[config.mk]
export PLATFORM = ihp-sg13g2
export DESIGN_NAME = grid_store
export DESIGN_NICKNAME = d
export VERILOG_FILES = /design/src/rtl/grid_store.sv
export SDC_FILE = /design/constraint.sdc
export NUM_CORES = 2
export LEC_CHECK = 0
export BUFFER_PORTS_ARGS = -buffer_cell sg13g2_buf_4
export CAP_MARGIN = 20
export CORE_MARGIN = 25
export CORE_UTILIZATION = 55
export CTS_CLUSTER_DIAMETER = 30
export CTS_CLUSTER_SIZE = 4
export DETAILED_ROUTE_END_ITERATION = 16
export GPL_TIMING_DRIVEN = 0
export PLACE_DENSITY = 0.79
export SLEW_MARGIN = 20
export SYNTH_ARGS = -nofsm -noshare
export SYNTH_HDL_FRONTEND = slang
export SYNTH_SLANG_ARGS = --single-unit
export TNS_END_PERCENT = 1
[constraint.sdc]
create_clock -name clock -period 6.2 [get_ports clock]
set_input_delay 0.62 -clock clock [delete_from_list [all_inputs] [get_ports clock]]
set_output_delay 0.62 -clock clock [all_outputs]
set_load 0.02 [all_outputs]
[src/rtl/grid_store.sv]
// grid_store: 40x30 level grid of 3-bit cells. Port A is read/write, port B is read-only.
//   After reset the grid is filled with the default map (wall border, air interior).
//   A live count of cells holding ENEMY is kept.
// Latency: fill takes GRID_W*GRID_H cycles after reset; reads are 1 cycle; enemy_count
//   reflects an accepted write one cycle after the write edge.
// Backpressure: none. Port A writes issued during the fill are dropped, and ready reports
//   when the grid is usable.
// Ports: clock/resetn; ready; a_x/a_y/a_write/a_in -> a_out; b_x/b_y -> b_out; enemy_count.
module grid_store #(
    parameter int         GRID_W  = 40,
    parameter int         GRID_H  = 30,
    parameter logic [2:0] AIR     = 3'd0,
    parameter logic [2:0] WALL    = 3'd1,
    parameter logic [2:0] ENEMY   = 3'd4,
    parameter int         COUNT_W = 8
) (
    input  logic               clock,
    input  logic               resetn,
    output logic               ready,
    input  logic [5:0]         a_x,
    input  logic [4:0]         a_y,
    input  logic               a_write,
    input  logic [2:0]         a_in,
    output logic [2:0]         a_out,
    input  logic [5:0]         b_x,
    input  logic [4:0]         b_y,
    output logic [2:0]         b_out,
    output logic [COUNT_W-1:0] enemy_count
);

    localparam int           CELLS  = GRID_W * GRID_H;
    localparam logic [10:0]  W11    = 11'(GRID_W);
    localparam logic [6:0]   X_LIM  = 7'(GRID_W);
    localparam logic [5:0]   Y_LIM  = 6'(GRID_H);
    localparam logic [5:0]   X_LAST = 6'(GRID_W - 1);
    localparam logic [4:0]   Y_LAST = 5'(GRID_H - 1);
    localparam logic [COUNT_W-1:0] CNT_MAX = '1;

    typedef enum logic {S_INIT, S_READY} state_t;

    state_t state_q, state_d;
    logic [5:0]         fill_x_q, fill_x_d;
    logic [4:0]         fill_y_q, fill_y_d;
    logic [2:0]         a_out_q, a_out_d;
    logic [2:0]         b_out_q, b_out_d;
    logic               pend_inc_q, pend_inc_d;
    logic               pend_dec_q, pend_dec_d;
    logic [COUNT_W-1:0] count_q, count_d;

    logic [2:0] mem [CELLS];

    logic [10:0] a_addr, b_addr, fill_addr;
    logic        a_in_rng, b_in_rng;
    logic [2:0]  a_cell, b_cell;
    logic        fill_last, fill_border;
    logic        a_accept;
    logic        mem_we;
    logic [10:0] mem_wa;
    logic [2:0]  mem_wd;

    // Addressing: y*GRID_W + x at full 11-bit width, range check on raw coordinates.
    always_comb begin
        a_addr    = {6'b0, a_y} * W11 + {5'b0, a_x};
        b_addr    = {6'b0, b_y} * W11 + {5'b0, b_x};
        fill_addr = {6'b0, fill_y_q} * W11 + {5'b0, fill_x_q};
        a_in_rng  = ({1'b0, a_x} < X_LIM) && ({1'b0, a_y} < Y_LIM);
        b_in_rng  = ({1'b0, b_x} < X_LIM) && ({1'b0, b_y} < Y_LIM);
        // The array is written at the edge, so this read already holds the value written
        // by the previous cycle: back-to-back writes to one cell see the correct old value.
        a_cell    = a_in_rng ? mem[a_addr] : WALL;
        b_cell    = b_in_rng ? mem[b_addr] : WALL;
        fill_last   = (fill_x_q == X_LAST) && (fill_y_q == Y_LAST);
        fill_border = (fill_x_q == 6'd0) || (fill_x_q == X_LAST) ||
                      (fill_y_q == 5'd0) || (fill_y_q == Y_LAST);
        a_accept  = (state_q == S_READY) && a_write && a_in_rng;
    end

    // Single write port: the fill owns it during INIT, port A afterwards.
    always_comb begin
        mem_we = 1'b0;
        mem_wa = '0;
        mem_wd = AIR;
        if (state_q == S_INIT) begin
            mem_we = 1'b1;
            mem_wa = fill_addr;
            mem_wd = fill_border ? WALL : AIR;
        end else if (a_accept) begin
            mem_we = 1'b1;
            mem_wa = a_addr;
            mem_wd = a_in;
        end
    end

    always_ff @(posedge clock) begin
        if (mem_we) begin
            mem[mem_wa] <= mem_wd;
        end
    end

    // FSM: state register
    always_ff @(posedge clock or negedge resetn) begin
        if (!resetn) begin
            state_q <= S_INIT;
        end else begin
            state_q <= state_d;
        end
    end

    // FSM: next state. READY is only left through reset.
    always_comb begin
        state_d = state_q;
        if (state_q == S_INIT && fill_last) begin
            state_d = S_READY;
        end
    end

    // FSM: outputs
    always_comb begin
        ready = (state_q == S_READY);
    end

    // Datapath next-state
    always_comb begin
        fill_x_d   = fill_x_q;
        fill_y_d   = fill_y_q;
        a_out_d    = 3'd0;
        b_out_d    = 3'd0;
        pend_inc_d = 1'b0;
        pend_dec_d = 1'b0;
        count_d    = count_q;

        if (state_q == S_INIT) begin
            if (fill_x_q == X_LAST) begin
                fill_x_d = 6'd0;
                fill_y_d = (fill_y_q == Y_LAST) ? 5'd0 : fill_y_q + 5'd1;
            end else begin
                fill_x_d = fill_x_q + 6'd1;
            end
        end else begin
            a_out_d = a_cell;
            b_out_d = b_cell;
        end

        // Old/new comparison is captured at the write edge, applied one edge later.
        if (a_accept) begin
            pend_inc_d = (a_cell != ENEMY) && (a_in == ENEMY);
            pend_dec_d = (a_cell == ENEMY) && (a_in != ENEMY);
        end

        if (pend_inc_q && count_q != CNT_MAX) begin
            count_d = count_q + COUNT_W'(1);
        end else if (pend_dec_q && count_q != '0) begin
            count_d = count_q - COUNT_W'(1);
        end
    end

    always_ff @(posedge clock or negedge resetn) begin
        if (!resetn) begin
            fill_x_q   <= 6'd0;
            fill_y_q   <= 5'd0;
            a_out_q    <= 3'd0;
            b_out_q    <= 3'd0;
            pend_inc_q <= 1'b0;
            pend_dec_q <= 1'b0;
            count_q    <= '0;
        end else begin
            fill_x_q   <= fill_x_d;
            fill_y_q   <= fill_y_d;
            a_out_q    <= a_out_d;
            b_out_q    <= b_out_d;
            pend_inc_q <= pend_inc_d;
            pend_dec_q <= pend_dec_d;
            count_q    <= count_d;
        end
    end

    assign a_out       = a_out_q;
    assign b_out       = b_out_q;
    assign enemy_count = count_q;

endmodule
Word level (Yosys, flattened, before mapping) --
Memories as Yosys holds them, arrays and structs flattened. Cells that the tools add are included.
Word-level totals: memory bits (writable) 3600, memories kept 1, register bits after elaboration 28, logic and storage cells 68, output and inout port bits 15
Memories:
- mem | words 1200, bits a word 3, rd ports 2, clocked after memory_dff 0, wr ports 1, line 50 | logic [2:0] mem [CELLS];
Cells by class: equality and inequality tests 7, magnitude comparators 4, $mul 3, reductions and logical operators 18, muxes and demuxes 19, add/sub/neg operators 7, bitwise gates (word level) 1
Operator list (count):
- adder 11 x 6 -> 11 bit | 3
- multiplier 5 x 3 -> 8 bit, second input constant | 3
- 2-to-1 mux 11 bit | 2
- 2-to-1 mux 3 bit | 6
- 2-to-1 mux 8 bit | 2
- < comparator 6 bit, second input constant | 2
- logical AND 1 bit | 10
- < comparator 5 bit, second input constant | 2
- adder 8 x 1 -> 8 bit, second input constant | 1
- inequality test 8 bit, second input constant | 1
- nonzero test 8 bit | 1
- subtractor 8 x 1 -> 8 bit, second input constant | 1
- 2-to-1 mux 1 bit | 7
- adder 6 x 1 -> 6 bit, second input constant | 1
- equality test 3 bit, second input constant | 2
- equality test 6 bit, second input constant | 1
- zero test 6 bit | 1
- 2-to-1 mux 6 bit | 1
- inequality test 3 bit, second input constant | 2
- adder 5 x 1 -> 5 bit, second input constant | 1
- equality test 5 bit, second input constant | 1
- zero test 5 bit | 1
- 2-to-1 mux 5 bit | 1
- logical OR 1 bit | 3
- 3 further kinds | 3

Depth between registers and ports, before layout --
word-level depth 7, depth in mapped cells 20, gate-level depth less buffers 11

Worst setup path after synthesis --
No wires, ideal clock.
kind in2reg, start input a_x[2], end register pend_dec_q, buffers on the path 4, setup time 0.119 ns, path slack 3.578 ns, cell stages on the path 13, arrival 2.504 ns, cells stage by stage buf_8 > buf_4 > buf_8 > buf_2 > mux4_1 > mux4_1 > mux2_1 > nor2_1 > o21ai_1 > or4_1 > or4_1 > a221oi_1 > and3_1
On the way: word-level cells in the longest chain between the ends 6, elaborated cells between the ends (all ways) 9, those cells by class add/sub: 1; order compare: 1; eq/ne: 1; mux: 2; reduce/logical: 3; memory: 1
RTL lines:
- from (decl) | line 20 | input logic [5:0] a_x,
- adder 11 x 6 -> 11 bit / < comparator 6 bit (equally long branches) | line 63, 66
- memory read (1200 x 3 bit) / logical AND 1 bit (equally long branches)
- 2-to-1 mux 3 bit | line 70 | a_cell = a_in_rng ? mem[a_addr] : WALL;
- equality test 3 bit | line 147 | pend_dec_d = (a_cell == ENEMY) && (a_in != ENEMY);
- logical AND 1 bit | line 147
- 2-to-1 mux 1 bit (*) | line 145 | if (a_accept) begin
- named net pend_dec_d | line 47 | logic pend_dec_q, pend_dec_d;
- to (signal assigned) | line 172 | pend_dec_q <= pend_dec_d;
- to (decl) | line 47
Mark *: on every way through the listed nets, which the timed path passes. The rest lies on a longest branch. A chain may end at the register's enable or synchronous reset.

Worst setup path after layout --
start input b_x[2], end register b_out_q[2], in the netlist b_out[2]
On the way: word-level cells in the longest chain between the ends 4, elaborated cells between the ends (all ways) 6, those cells by class add/sub: 1; order compare: 1; mux: 2; reduce/logical: 1; memory: 1
RTL lines:
- from (decl) | line 25 | input logic [5:0] b_x,
- adder 11 x 6 -> 11 bit / < comparator 6 bit (equally long branches) | line 64, 67
- memory read (1200 x 3 bit) / logical AND 1 bit (equally long branches)
- 2-to-1 mux 3 bit (*) | line 71 | b_cell = b_in_rng ? mem[b_addr] : WALL;
- 2-to-1 mux 3 bit (*) | line 132 | if (state_q == S_INIT) begin
- named net b_out_d[2] | line 45 | logic [2:0] b_out_q, b_out_d;
- to (signal assigned) | line 170 | b_out_q <= b_out_d;
- to (decl) | line 45
Marks and branches as above.

==> run_results.csv <==
group,metric,value,unit
routing,drc,0,
routing,first_iter_violations,37100,
global_routing,grt_pass1_wl,2290,mm
routing,wl_metal4,419,mm
timing,setup_viol_count_final,7,
placed_design,dp_slack,-1690,ps
floorplan,die_h,875,um
placed_design,finalWeightedCongestion,0.768,
floorplan,io_pins,43,
global_routing,grt_max_degree,17,
placed_design,dp.cells,19100,
worst_setup_path,cp_max_fo,8,
clock_network,worstSkewPairLatency,620,ps
timing,grt_setup_unrepaired,"false",
synthesis,yosys_warnings,1,
timing,maxSlewHeadroom,0.502,
clock_network,clk_pin_slew,20,ps
synthesis,syn_area,375000,um2
synthesis,synth_ff_type,"dfrbpq_1",
power_and_ir_drop,p_per_area,182,nW/um2
floorplan,core,676000,um2
floorplan,initial_core_util,0.554,
final_layout,fill_cells,24000,
timing,worst_slack,-855,ps
synthesis,yosysSeqAreaShare,0.474,
global_routing,grt_pass1_vias,162000,
timing,drv_slew,0,
timing,hold_viol,0,
clock_network,cts_buffer_depth,5,
timing,worstMarginPinSlew,1250,ps
routing,via_per_inst,8.90,
clock_network,clock-root-buffer,"buf_16",
worst_setup_path,startpoint_type,"primary input",
final_layout,finish.utilization,0.729,
routing,wl,1880,mm
routing,first_pass_iters,8,
power_and_ir_drop,p_leak,16400,nW
floorplan,die_area,766000,um2
routing,ant_nets,0,
global_routing,grt_use_total,0.302,
worst_setup_path,ff2ff_setup_slack,1740,ps
routing,vias,190000,
placed_design,placed_area,416000,um2
floorplan,fp-row-count,217,
final_layout,drive_above_1_share,0.203,
floorplan,nWellTaps,0,
timing,drv_fanout,13,
final_layout,nNetsFinal,20600,
synthesis,synthDistinctLibCells,40,
placed_design,io_buffers,20,
timing,timing.fmax,0.142,GHz
routing,wl_metal3,719,mm
global_routing,overflow,0,
routing,wire_per_inst,88.0,um
power_and_ir_drop,ir_drop,11.9,mV
floorplan,die_w,875,um
synthesis,synthCells,14000,
final_layout,final_area,493000,um2
timing,fin_crit_sh,1.14,
worst_setup_path,endpoint_kind,"flop",
clock_network,hold_buffers,0,
timing,finClkSkew,25.1,ps
synthesis,synth.avg_cell_area,26.8,um2
worst_setup_path,critPathRequiredTime,6510,ps
global_routing,antenna_found_initial,62,
worst_setup_path,critPathArrivalTime,7370,ps
clock_network,numCtsBuffers,1450,
final_layout,final_cell_count_no_fill,21300,
clock_network,clock-sinks,3628,
placed_design,dp_hpwl,1490,mm
final_layout,area_growth,31.6,%
clock_network,cts_htree_levels,8,
job,drv_cap,1,
synthesis,synth_seq_cells,3628,
worst_setup_path,path_class,"in -> reg",
routing,metal2_length,580,mm
timing,min_period,7050,ps
outcome,status,"complete, but fails checks",
clock_network,cts_tree,"done",
outcome,violations,"max-capacitance violations, max-fanout violations, negative setup slack",
hold_path,hold_path.class,"in -> reg",
-- routing by layer --
| layer | vias to the layer above | global-route usage | share of wire |
|---|---|---|---|
| Metal5 | - | 0.0601 | 0.086 |
| Metal4 | 8274 | 0.183 | 0.22 |
| Metal3 | 23700 | 0.453 | 0.38 |
| Metal2 | 89000 | 0.529 | 0.31 |
| Metal1 | 68900 | - | - |
-- what timing repair did --
item | in CTS | in global routing
endpoints found under the setup margin | 7 | 2
setup buffers | 0 | 0
pin swaps | 1 | 0
resized for setup | 25 | 5
-- registers in the layout, summed over array words and instances (netlist names) --
name         count
fill_x_q         6
pend_inc_q       1
fill_y_q         5
mem           3600
b_out            3
enemy_count      8
ready            1
a_out            3
pend_dec_q       1
-- worst paths after layout --
kind	start	end	cells after the start
max	b_x[2]	b_out[2]	17
min	a_in[1]	mem[0][1]	3
max reg2reg	fill_y_q[1]	mem[296][1]	19
min reg2reg	fill_x_q[2]	fill_x_q[2]	1
max in group asynchronous	resetn	fill_y_q[1]	4
min in group asynchronous	resetn	fill_x_q[1]	2
-- logic make-up after synthesis --
logic type / synth area share
mux: 0.395
buf+inv: 0.0520
compound gates: 0.0158
xor+xnor: 0.00182
flops: 0.474
simple gates: 0.0607
other cells: 0.0000194
-- cells in the final DEF (no fill, tap or decap), drive strengths merged, types with 46 or more instances in the layout --
master,count
nand2b,217
inv,603
nor2,1058
mux4,2096
a21oi,118
nand3,136
nor3,47
antennanp,76
o21ai,292
nand4,46
or2,48
a221oi,54
nand2,579
a22oi,106
tiehi,3600
dfrbpq,3628
and2,62
mux2,3765
buf,4619
-- cell usage after synthesis, drive strengths merged, types with 48 or more instances --
| master | n | area [um2] |
|---|---|---|
| a21oi | 118 | 1090 |
| a221oi | 54 | 784 |
| a22oi | 106 | 1150 |
| and2 | 62 | 562 |
| buf | 1485 | 19200 |
| dfrbpq | 3628 | 178000 |
| inv | 50 | 276 |
| mux2 | 3765 | 68300 |
| mux4 | 2096 | 79900 |
| nand2 | 579 | 5210 |
| nand2b | 217 | 1980 |
| nand3 | 136 | 1230 |
| nor2 | 1058 | 11000 |
| o21ai | 292 | 2650 |
| or2 | 48 | 435 |
-- per-stage QoR --
step | hold slack (ps) | TNS, ps | power [mW]
floorplan | 271 | 0 | 35.0
global placement | 290 | 0 | 37.6
detailed placement | 291 | -8390 | 38.4
CTS | 56.0 | 0 | 88.5
global route | 16.5 | 0 | 89.9
finish | 262 | -4060 | 90.0
-- layout make-up --
class | count | area, um2 | share of cell area
clock inverters | 553 | 3440 | 0.00698
diodes | 76 | 414 | 0.000839
flip-flops and latches | 3628 | 178000 | 0.360
repair buffers | 1529 | 15800 | 0.0320
clock buffers | 1605 | 72800 | 0.148
tie cells | 3600 | 26100 | 0.0530
multi-input cells | 8812 | 178000 | 0.360
plain buffers | 1485 | 19200 | 0.0390
inverters | 50 | 276 | 0.000559
-- critical path: stages --
cell and delay, ps:
buf_8 80, buf_4 140, buf_4 140, buf_1 730, buf_4 430, buf_1 860, buf_2 360, buf_1 760
buf_2 440, buf_1 840, mux4_1 310, mux4_1 190, mux4_1 320, nand2_1 360, nand3_1 100, a22oi_1 80
o21ai_1 510
-- where the power goes --
part,internal (mW),total (mW),switching [mW]
clock,37.8,51.1,13.3
sequential,31.7,31.7,0
combinational,2.62,7.18,4.55
total,72.2,90.0,17.8
No activity file was read; power rests on OpenSTA's default activity.
